### src/rtl/wide_add_sequencer_pkg.sv
// Shared types and constants for the multi-precision add/subtract sequencer.
package wide_add_sequencer_pkg;

    localparam int SLICE_W = 16;

    typedef enum logic [1:0] {
        IDLE = 2'd0,
        RUN  = 2'd1,
        DONE = 2'd2
    } state_t;

endpackage

### src/rtl/ripple_carry_adder.sv
// 16-bit ripple-carry adder shared by the wide-operand datapath.
module ripple_carry_adder
    import wide_add_sequencer_pkg::*;
(
    input  logic [SLICE_W-1:0] a,
    input  logic [SLICE_W-1:0] b,
    input  logic               cin,
    output logic [SLICE_W-1:0] sum,
    output logic               cout
);

    assign {cout, sum} = {1'b0, a} + {1'b0, b} + {{SLICE_W{1'b0}}, cin};

endmodule

### src/rtl/wide_add_sequencer.sv
// Multi-precision add/subtract: one 16-bit adder reused over WORDS cycles,
// least-significant slice first, with the carry registered between slices.
//
//   state | meaning
//   IDLE  | waiting for operands, in_ready high
//   RUN   | adding slice idx, one slice per cycle
//   DONE  | result held on sum/cout until out_ready
module wide_add_sequencer
    import wide_add_sequencer_pkg::*;
#(
    parameter int WORDS = 4
)
(
    input  logic                     clk,
    input  logic                     rst,
    input  logic                     in_valid,
    output logic                     in_ready,
    input  logic [WORDS*SLICE_W-1:0] a,
    input  logic [WORDS*SLICE_W-1:0] b,
    input  logic                     cin,
    input  logic                     op_sub,
    output logic                     out_valid,
    input  logic                     out_ready,
    output logic [WORDS*SLICE_W-1:0] sum,
    output logic                     cout,
    output logic                     busy
);

    localparam int W     = WORDS * SLICE_W;
    localparam int IDX_W = $clog2(WORDS);
    localparam logic [IDX_W-1:0] LAST_IDX = IDX_W'(WORDS - 1);

    state_t             state;
    logic [W-1:0]       a_reg;
    logic [W-1:0]       b_reg;
    logic [W-1:0]       sum_reg;
    logic               carry;
    logic               cout_reg;
    logic [IDX_W-1:0]   idx;

    logic [SLICE_W-1:0] a_slice;
    logic [SLICE_W-1:0] b_slice;
    logic [SLICE_W-1:0] add_sum;
    logic               add_cout;

    assign a_slice = a_reg[idx*SLICE_W +: SLICE_W];
    assign b_slice = b_reg[idx*SLICE_W +: SLICE_W];

    ripple_carry_adder u_adder (
        .a    (a_slice),
        .b    (b_slice),
        .cin  (carry),
        .sum  (add_sum),
        .cout (add_cout)
    );

    always_ff @(posedge clk or posedge rst) begin
        if (rst) begin
            state    <= IDLE;
            a_reg    <= '0;
            b_reg    <= '0;
            sum_reg  <= '0;
            carry    <= 1'b0;
            cout_reg <= 1'b0;
            idx      <= '0;
        end else begin
            case (state)
                IDLE: begin
                    if (in_valid) begin
                        // Subtract is folded into the add: a + ~b + 1.
                        a_reg    <= a;
                        b_reg    <= op_sub ? ~b : b;
                        carry    <= op_sub | cin;
                        idx      <= '0;
                        sum_reg  <= '0;
                        cout_reg <= 1'b0;
                        state    <= RUN;
                    end
                end
                RUN: begin
                    sum_reg[idx*SLICE_W +: SLICE_W] <= add_sum;
                    carry <= add_cout;
                    if (idx == LAST_IDX) begin
                        cout_reg <= add_cout;
                        state    <= DONE;
                    end else begin
                        idx <= idx + IDX_W'(1);
                    end
                end
                DONE: begin
                    if (out_ready) begin
                        state <= IDLE;
                    end
                end
                default: state <= IDLE;
            endcase
        end
    end

    assign in_ready  = (state == IDLE);
    assign out_valid = (state == DONE);
    assign busy      = (state != IDLE);
    assign sum       = sum_reg;
    assign cout      = cout_reg;

endmodule

### config.mk
export PLATFORM = ihp-sg13g2
export DESIGN_NAME = wide_add_sequencer
export DESIGN_NICKNAME = d
export VERILOG_FILES = /design/src/rtl/wide_add_sequencer_pkg.sv /design/src/rtl/ripple_carry_adder.sv /design/src/rtl/wide_add_sequencer.sv
export SDC_FILE = /design/constraint.sdc
export NUM_CORES = 1
export LEC_CHECK = 0
export BUFFER_PORTS_ARGS = -buffer_cell sg13g2_buf_2
export CAP_MARGIN = 20
export CELL_PAD_IN_SITES_DETAIL_PLACEMENT = 0
export CELL_PAD_IN_SITES_GLOBAL_PLACEMENT = 1
export CORE_MARGIN = 20
export CORE_UTILIZATION = 46
export DETAILED_ROUTE_END_ITERATION = 12
export PLACE_DENSITY_LB_ADDON = 0.12
export SYNTH_ARGS = -nofsm -noshare
export SYNTH_HDL_FRONTEND = slang
export SYNTH_SLANG_ARGS = --single-unit
export TNS_END_PERCENT = 1
### constraint.sdc
create_clock -name clk -period 5.1 [get_ports clk]
set_input_delay 0.51 -clock clk [delete_from_list [all_inputs] [get_ports clk]]
set_output_delay 0.51 -clock clk [all_outputs]
set_load 0.01 [all_outputs]
==> results.sh, run 1 <==
export IMPL_portBuffers=201
export IMPL_finalHoldViolCount=0
export IMPL_use_metal4_pct=0.5006
export IMPL_postSynthAreaPerCell_um2=19.93
export IMPL_cts_resized=0
export IMPL_grt_busiest_layer="Metal2"
export IMPL_drive_above_1_share_pct=21.21
export IMPL_path_class="reg -> reg"
export IMPL_crit_start="idx[0]"
export IMPL_io_pins=202
export IMPL_syn_cell_area_um2=18150
export IMPL_cts_tree="done"
export IMPL_final_max_slew_viol_count=0
export IMPL_clock_latency_ns=0.37
export IMPL_setup_violations=0
export IMPL_clk_path_buf_depth=3
export IMPL_first_iter_violations=307
export IMPL_grt_ovfl_total=0
export IMPL_drv_cap=0
export IMPL_antenna_found_initial=0
export IMPL_final_nets=1332
export IMPL_ctsHtreeMaxLevel=5
export IMPL_cts_buffers=49
export IMPL_gp_congestion=0.5808
export IMPL_clock_skew_ns=0.006456
export IMPL_grt_max_degree=17
export IMPL_grt_usage_pct=8.759
export IMPL_numClockSinks=198
export IMPL_area_growth_syn_to_layout_pct=18.79
export IMPL_critPathRequiredTime_ns=5.34
export IMPL_start_kind="flip-flop"
export IMPL_cp_max_fo=8
export IMPL_grt_use_metal2_pct=19.43
export IMPL_fin_crit_ns=3.167
export IMPL_cp_arrival_ns=3.41
export IMPL_post_dp_hpwl_um=30310
export IMPL_std_cell_rows=51
export IMPL_max_slew_margin_pct=79.76
export IMPL_post_cts_setup_buffer_count=0
export IMPL_dieArea_um2=56960
export IMPL_reg2reg_from="idx[0]"
export IMPL_grt_pass1_wl_um=58010
export IMPL_routed_via_density=6.225
export IMPL_drv_fanout=1
export IMPL_fmax_ghz=0.3158
export IMPL_taps=0
export IMPL_setup_worst_path_end_class="flip-flop"
export IMPL_drc=0
export IMPL_finalCritPeriodShare_pct=62.09
export IMPL_wire_per_inst_um=31.19
export IMPL_finalSetupTns_ns=0
export IMPL_yosys_warnings=1
export IMPL_synth_fp_nets=1045
export IMPL_drt_pre_antenna_iters=4
export IMPL_status="finished, violations left"
export IMPL_worstHoldPathType="reg -> reg"
export IMPL_clk_pin_slew_ns=0.03
export IMPL_grtUsagemetal3_pct=15.50
export IMPL_drt_total_wl_um=37490
export IMPL_cts_hold_repair_buffers=0
export IMPL_synthFlopType="dfrbpq_1"
export IMPL_die_w_um=238.7
export IMPL_antenna_cells=0
export IMPL_synth_cell_types=35
export IMPL_min_from="b_reg[60]"
export IMPL_postRouteAntennaNets=0
export IMPL_tightest_slew_ns=0.5075
export IMPL_ys_seq_area_share_pct=53.43
export IMPL_vias=7482
export IMPL_failed_checks="max-fanout violations"
export IMPL_syn_inst=911
export IMPL_cts_root_buf="buf_8"
export IMPL_ys_ff_latch=198
export IMPL_rsz0062_at_grt="false"
export IMPL_floorplan_initialDensity_pct=47.51
export IMPL_die_height_um=238.7
export IMPL_core_um2=38220
export IMPL_grt_pass1_vias=8339
[logic make-up after synthesis]
family	share of synthesized area, %
compound gates	8.374
xor+xnor	7.276
buf+inv	4.327
flops	53.43
mux	13.11
simple gates	13.48
[final timing paths]
kind | endpoint | slack, ns | cells past startpoint
worst max register to register | sum[62] | 1.93 | 11
worst min register to register | b_reg[60] | 0.28 | 2
max in group asynchronous | sum[18] | 3.38 | 7
worst min-delay path | b_reg[60] | 0.28 | 2
worst max-delay path | sum[62] | 1.93 | 11
min in group asynchronous | b_reg[30] | 0.40 | 2
[synth_stat cells (all sizes together), types with 7 or more instances]
master | count | area [um^2]
o21ai | 139 | 1261
nand4 | 18 | 196.0
xor2 | 14 | 203.2
nor2 | 34 | 250.4
or2 | 9 | 81.65
xnor2 | 77 | 1118
and2 | 13 | 117.9
dfrbpq | 198 | 9700
mux4 | 32 | 1219
buf | 77 | 763.9
nand3 | 91 | 825.6
nand2 | 86 | 627.8
mux2 | 64 | 1161
nor3 | 7 | 70.76
nand2b | 8 | 72.58
a21oi | 11 | 105.2
[per-stage QoR]
| stage | cell area, um^2 | hold WS [ns] | worst slack [ns] | std cells | utilization, % |
|---|---|---|---|---|---|
| after floorplan | 18150 | 0.2620 | 1.025 | 911 | - |
| after global placement | 20030 | 0.2710 | 2.036 | 1147 | 52.41 |
| after detailed placement | 20030 | 0.2765 | 1.970 | 1147 | 52.41 |
| after CTS | 21570 | 0.2841 | 1.958 | 1202 | 56.43 |
| after global routing | 21570 | 0.2891 | 1.693 | 1202 | 56.43 |
| final | 21570 | 0.2815 | 1.933 | 1202 | 56.43 |
[critical path, cell delays in order, from the launching register on]
cell	delay (ns)
dfrbpq_1	0.38
buf_2	0.29
buf_1	0.31
buf_1	0.32
mux4_1	0.26
nand2_1	0.12
and3_1	0.12
a221oi_1	0.18
o21ai_1	0.24
a221oi_1	0.49
or4_1	0.22
nand4_1	0.09
[routing by layer]
layer | up-vias | wire length [um]
Metal1 | 3978 | -
Metal2 | 3442 | 18220
Metal3 | 62 | 18440
Metal4 | 0 | 833
Metal5 | - | 0
[cell type report]
cell class              instances  area, um^2
fillers                      2051       16650
flip-flops and latches        198        9700
multi-input cells             632        7669
repair buffers                313        2638
clock buffers                  49        1504
clock inverters                 6       32.66
inverters                       4       21.77
[cells in the final DEF, fill, tap and decap left out, types with 5 or more instances in the layout]
cell type / n
or2_1: 9
mux2_1: 64
nand2b_1: 8
buf_2: 202
xnor2_1: 77
dfrbpq_1: 198
mux4_1: 32
o21ai_1: 139
nand4_1: 18
nor2b_1: 5
buf_8: 33
a221oi_1: 5
and2_1: 13
nor3_1: 6
inv_1: 10
xor2_1: 14
nand2_1: 85
nand3_1: 91
a21oi_1: 10
nor2_1: 33
buf_1: 111
buf_16: 16
Power of run 1 is left out: the tool's default activity adds up to more than one toggle a clock period on the data nets, which glitch-free logic cannot reach.
==> inputs of run 2 (changes only) <==
==> constraint.sdc (replaced) <==
create_clock -name clk -period 3 [get_ports clk]
set_input_delay 0.3 -clock clk [delete_from_list [all_inputs] [get_ports clk]]
set_output_delay 0.3 -clock clk [all_outputs]
set_load 0.01 [all_outputs]
==> results.sh, run 2 (synthesis gave the netlist of run 1 again) <==
export IMPL_clock_latency_ns=0.38
export IMPL_final_cell_mix="buf_2, dfrbpq_1, o21ai_1"
export IMPL_antenna_found_initial=0
export IMPL_post_cts_setup_buffer_count=0
export IMPL_post_dp_hpwl_um=30690
export IMPL_floorplan_initialDensity_pct=47.51
export IMPL_wire_per_inst_um=31.21
export IMPL_drv_fanout=1
export IMPL_postRouteAntennaNets=0
export IMPL_drc=0
export IMPL_cts_root_buf="buf_8"
export IMPL_finalSetupTns_ns=0
export IMPL_numClockSinks=198
export IMPL_max_slew_margin_pct=79.56
export IMPL_failed_checks="max-fanout violations"
export IMPL_finalCritPeriodShare_pct=83.58
export IMPL_cts_hold_repair_buffers=0
export IMPL_finalHoldViolCount=0
export IMPL_grt_max_degree=17
export IMPL_grt_pass1_wl_um=57930
export IMPL_grt_ovfl_total=0
export IMPL_drt_total_wl_um=37820
export IMPL_core_um2=38220
export IMPL_final_util_pct=56.64
export IMPL_tightest_slew_ns=0.5126
export IMPL_clk_pin_slew_ns=0.03
export IMPL_drive_above_1_share_pct=21.45
export IMPL_antenna_cells=0
export IMPL_setup_violations=0
export IMPL_setup_worst_path_end_class="flip-flop"
export IMPL_ctsHtreeMaxLevel=5
export IMPL_rsz0062_at_grt="false"
export IMPL_min_from="out_ready"
export IMPL_cts_tree="done"
export IMPL_start_kind="flip-flop"
export IMPL_cp_arrival_ns=2.75
export IMPL_reg2reg_from="idx[0]"
export IMPL_std_cell_rows=51
export IMPL_portBuffers=201
export IMPL_hold_end="state[1]"
export IMPL_fmax_ghz=0.3988
export IMPL_vias=7569
export IMPL_io_pins=202
export IMPL_clk_path_buf_depth=3
export IMPL_regToRegSetupSlack_ns=0.49
export IMPL_gp_congestion=0.5668
export IMPL_metal2Wirelength_um=18850
export IMPL_path_class="reg -> reg"
export IMPL_status="finished, violations left"
export IMPL_cp_max_fo=8
export IMPL_min_delay_path_depth=3
export IMPL_die_w_um=238.7
export IMPL_grt_usage_pct=8.736
export IMPL_fin_crit_ns=2.507
export IMPL_routed_via_density=6.245
export IMPL_clock_skew_ns=0.009998
export IMPL_critPathRequiredTime_ns=3.24
export IMPL_metal3_length_um=18590
export IMPL_taps=0
export IMPL_die_height_um=238.7
export IMPL_grt_pass1_vias=8376
export IMPL_ff2ff_path_depth=9
export IMPL_first_iter_violations=351
export IMPL_r2r_end="sum[62]"
export IMPL_drt_pre_antenna_iters=4
export IMPL_dieArea_um2=56960
export IMPL_drv_cap=0
export IMPL_worstHoldPathType="in -> reg"
export IMPL_final_max_slew_viol_count=0
export IMPL_final_common_cell="buf_2"
export IMPL_area_growth_syn_to_layout_pct=19.24
export IMPL_final_nets=1342
export IMPL_cts_resized=0
export IMPL_metal4_length_um=388
export IMPL_cts_buffers=49
[run 2: cell count changes in the layout (fill, tap and decap cells not counted)]
cell | previous run | this run
inv_2 | 0 | 1
inv_1 | 10 | 9
buf_2 | 202 | 206
buf_1 | 111 | 117
[run 2: routing by layer]
layer	vias up	part of all wire (%)	track usage [%]
Metal1	4003	-	-
Metal2	3502	50	19.58
Metal3	64	49	15.67
Metal4	0	1.0	0.02275
Metal5	-	0	0
[run 2: through the flow]
step                setup slack [ns]  cells  hold slack, ns  area, um^2
floorplan                     0.7874    911          0.2620       18160
global placement              0.5820   1157          0.2765       20110
detailed placement            0.5190   1157          0.2774       20110
CTS                           0.4878   1212         0.09319       21650
global route                  0.2474   1212         0.08193       21650
finish                        0.4927   1212          0.1189       21650
[run 2: worst max-delay path: stages (launching register included)]
cell	delay [ns]
dfrbpq_1	0.33
buf_1	0.22
mux4_1	0.30
xor2_1	0.22
nand4_1	0.17
a221oi_1	0.12
o21ai_1	0.20
a221oi_1	0.49
or4_1	0.22
nand4_1	0.09
[run 2: layout make-up]
| type | count | area, um^2 |
|---|---|---|
| multi-input combinational | 632 | 7669 |
| inverter | 4 | 23.59 |
| clock inverter | 6 | 32.66 |
| fill | 1984 | 16570 |
| timing repair buffer | 323 | 2718 |
| sequential | 198 | 9700 |
| clock buffer | 49 | 1504 |
[run 2: how the worst max path moves through the flow]
| stage | to | cells past startpoint | start |
|---|---|---|---|
| final | sum[62] | 9 | idx[0] |
| after CTS | sum[62] | 10 | idx[1] |
| after global placement | sum[62] | 9 | idx[0] |
| after floorplan | a_reg[0] | 1 | rst |
| after global routing | sum[46] | 10 | idx[1] |
| after detailed placement | sum[62] | 9 | idx[0] |
Power of run 2 is left out for the same reason.
==> inputs of run 3 (changes only) <==
--- a/config.mk
+++ b/config.mk
@@ -5,12 +5,13 @@
 export SDC_FILE = /design/constraint.sdc
 export NUM_CORES = 1
 export LEC_CHECK = 0
+export ABC_AREA = 1
 export BUFFER_PORTS_ARGS = -buffer_cell sg13g2_buf_2
 export CAP_MARGIN = 20
 export CELL_PAD_IN_SITES_DETAIL_PLACEMENT = 0
 export CELL_PAD_IN_SITES_GLOBAL_PLACEMENT = 1
 export CORE_MARGIN = 20
-export CORE_UTILIZATION = 46
+export CORE_UTILIZATION = 44
 export DETAILED_ROUTE_END_ITERATION = 12
 export PLACE_DENSITY_LB_ADDON = 0.12
 export SYNTH_ARGS = -nofsm -noshare
==> constraint.sdc (replaced) <==
create_clock -name clk -period 2.59 [get_ports clk]
set_input_delay 0.259 -clock clk [delete_from_list [all_inputs] [get_ports clk]]
set_output_delay 0.259 -clock clk [all_outputs]
set_load 0.01 [all_outputs]
==> results.sh, run 3 <==
export IMPL_post_dp_hpwl_um=31170
export IMPL_finalCritPeriodShare_pct=88.20
export IMPL_intPower_mw=9.757
export IMPL_area_growth_syn_to_layout_pct=21.65
export IMPL_wire_per_inst_um=29.53
export IMPL_status="finished, violations left"
export IMPL_n_fill_cell=2096
export IMPL_yosysTopAreaCell="dfrbpq_1"
export IMPL_die_w_um=237.8
export IMPL_worstHoldPathType="in -> reg"
export IMPL_dpl_worst_slack_ns=0.3072
export IMPL_switching_power_mw=4.551
export IMPL_ys_seq_area_share_pct=56.34
export IMPL_cts_tree="done"
export IMPL_clock_latency_ns=0.38
export IMPL_postRouteAntennaNets=0
export IMPL_seqPwrFrac_pct=45.3
export IMPL_drt_pre_antenna_iters=4
export IMPL_yosys_warnings=1
export IMPL_antenna_found_initial=0
export IMPL_taps=0
export IMPL_final_max_slew_viol_count=0
export IMPL_grt_usage_pct=8.930
export IMPL_postSynthAreaPerCell_um2=17.44
export IMPL_use_metal4_pct=0
export IMPL_rsz0062_at_grt="false"
export IMPL_routed_via_density=5.829
export IMPL_path_class="reg -> reg"
export IMPL_seqCellArea_um2=9700
export IMPL_numClockSinks=198
export IMPL_io_pins=202
export IMPL_clk_pin_slew_ns=0.03
export IMPL_first_iter_violations=279
export IMPL_core_um2=38030
export IMPL_setup_worst_path_end_class="flip-flop"
export IMPL_ys_ff_latch=198
export IMPL_synthFlopType="dfrbpq_1"
export IMPL_syn_cell_area_um2=17220
export IMPL_post_cts_setup_buffer_count=0
export IMPL_antenna_cells=0
export IMPL_yosysMostFrequentCell="dfrbpq_1"
export IMPL_tightest_slew_ns=0.4321
export IMPL_grt_max_degree=17
export IMPL_cp_max_fo=8
export IMPL_grt_pass1_vias=8312
export IMPL_finalHoldViolCount=0
export IMPL_finalSetupTns_ns=0
export IMPL_clock_skew_ns=0.02096
export IMPL_comb_power_share_pct=35.3
export IMPL_start_kind="flip-flop"
export IMPL_cellPowerDensity_nw_per_um2=683.2
export IMPL_drv_fanout=1
export IMPL_grt_busiest_layer="Metal2"
export IMPL_clockPowerShare_pct=19.4
export IMPL_switching_share_pct=31.80
export IMPL_std_cell_rows=51
export IMPL_drc=0
export IMPL_ir_drop_mv=15.51
export IMPL_netlist_top_cells_area="dfrbpq_1, o21ai_1, nand2_1"
export IMPL_drive_above_1_share_pct=21.64
export IMPL_final_cell_mix="buf_2, dfrbpq_1, nand2_1"
export IMPL_clk_path_buf_depth=3
export IMPL_cp_arrival_ns=2.55
export IMPL_cts_root_buf="buf_8"
export IMPL_cts_hold_repair_buffers=0
export IMPL_failed_checks="max-fanout violations"
export IMPL_grt_use_metal2_pct=19.51
export IMPL_syn_inst=987
export IMPL_grt_pass1_wl_um=58290
export IMPL_final_nets=1433
export IMPL_timing_hold_ws_ns=0.05122
export IMPL_leakage_nw=1202
export IMPL_max_slew_margin_pct=82.77
export IMPL_die_height_um=237.8
export IMPL_portBuffers=201
export IMPL_drt_total_wl_um=38470
export IMPL_synth_top_area_share_pct=56.34
export IMPL_gp_congestion=0.5597
export IMPL_drv_cap=0
export IMPL_synth_fp_nets=1121
export IMPL_fin_crit_ns=2.285
export IMPL_ctsHtreeMaxLevel=5
export IMPL_grt_ovfl_total=0
export IMPL_cts_buffers=49
export IMPL_fmax_ghz=0.4377
export IMPL_grtUsagemetal3_pct=16.44
export IMPL_vias=7595
export IMPL_final_common_cell="buf_2"
export IMPL_synth_cell_types=26
export IMPL_fin_ws_ns=0.3055
export IMPL_synth_common_cells="dfrbpq_1, nand2_1, o21ai_1"
export IMPL_critPathRequiredTime_ns=2.86
export IMPL_floorplan_initialDensity_pct=45.27
export IMPL_setup_violations=0
export IMPL_multi_input_area_um2=6633
export IMPL_cts_resized=0
export IMPL_dieArea_um2=56550
run 3: cell count changes after synthesis, sizes merged, moves of 25 or more:
cell	previous run	this run
mux4	32	0
a21oi	11	65
xnor2	77	52
nor2	34	66
nand3	91	12
inv	4	63
nand2	86	188
run 3: routing by layer:
layer,up-vias,wire [um]
Metal1,4054,-
Metal2,3472,18390
Metal3,69,19630
Metal4,0,444
Metal5,-,0
run 3: kinds of logic (layout without fill, tap and decap cells):
logic type	after synthesis	after routing	synth area share, %
buffers and inverters	121	437	5.132
and+or+nand+nor	297	297	13.44
AOI/OAI and AO/OA	247	247	13.69
xor gates and xnor gates	79	79	6.661
DFF	198	198	56.34
muxes	45	45	4.742
run 3: final timing paths:
kind | slack, ns | to | from | cells past startpoint
worst min-delay path | 0.05 | a_reg[48] | a[48] | 3
worst max register to register | 0.31 | sum[15] | idx[0] | 26
max in group asynchronous | 1.65 | sum[52] | rst | 6
min in group asynchronous | 0.24 | a_reg[45] | rst | 3
worst max-delay path | 0.31 | sum[15] | idx[0] | 26
worst min register to register | 0.28 | sum[26] | sum[26] | 2
run 3: layout make-up:
| class | count | area share (%) |
|---|---|---|
| inverters | 63 | 1.681 |
| flip-flops and latches | 198 | 46.31 |
| repair buffers | 319 | 12.99 |
| clock inverters | 6 | 0.1559 |
| multi-input cells | 668 | 31.67 |
| clock buffers | 49 | 7.182 |
run 3: through the flow:
step,total power [mW],area (um^2),util (%),std cells
after floorplan,10.01,17220,-,987
after global placement,11.57,19390,50.99,1247
after detailed placement,11.62,19390,50.99,1247
after CTS,14.41,20930,55.03,1302
after global routing,15.25,20940,55.07,1303
final,14.31,20940,55.07,1303
run 3: power groups by stage:
| stage | logic [mW] | clock network [mW] | registers [mW] |
|---|---|---|---|
| CTS | 5.12 | 2.80 | 6.49 |
| global placement | 5.04 | 0 | 6.53 |
| finish | 5.05 | 2.78 | 6.48 |
| global route | 5.73 | 2.93 | 6.59 |
| detailed placement | 5.10 | 0 | 6.52 |
| floorplan | 3.57 | 0 | 6.44 |
run 3: critical path: stages, from the launching register on:
cell and delay (ns):
dfrbpq_1 0.23, inv_2 0.11, nor2_2 0.18, a22oi_1 0.11
nand2_2 0.07, xor2_1 0.15, nand2_1 0.09, nand2_2 0.05
nand2_2 0.05, nand2_2 0.05, nand2_2 0.05, nand2_2 0.04
nand2_2 0.05, nand2_2 0.05, nand2_2 0.06, nand2_2 0.04
nand3_1 0.10, nand2_2 0.05, nand3_1 0.09, nand2_2 0.06
nand2_2 0.05, nand2_2 0.04, nand3_1 0.10, nand2_2 0.05
nand3_1 0.14, nand3_1 0.09, nand2_1 0.05
(Power assumes the default switching activity.)
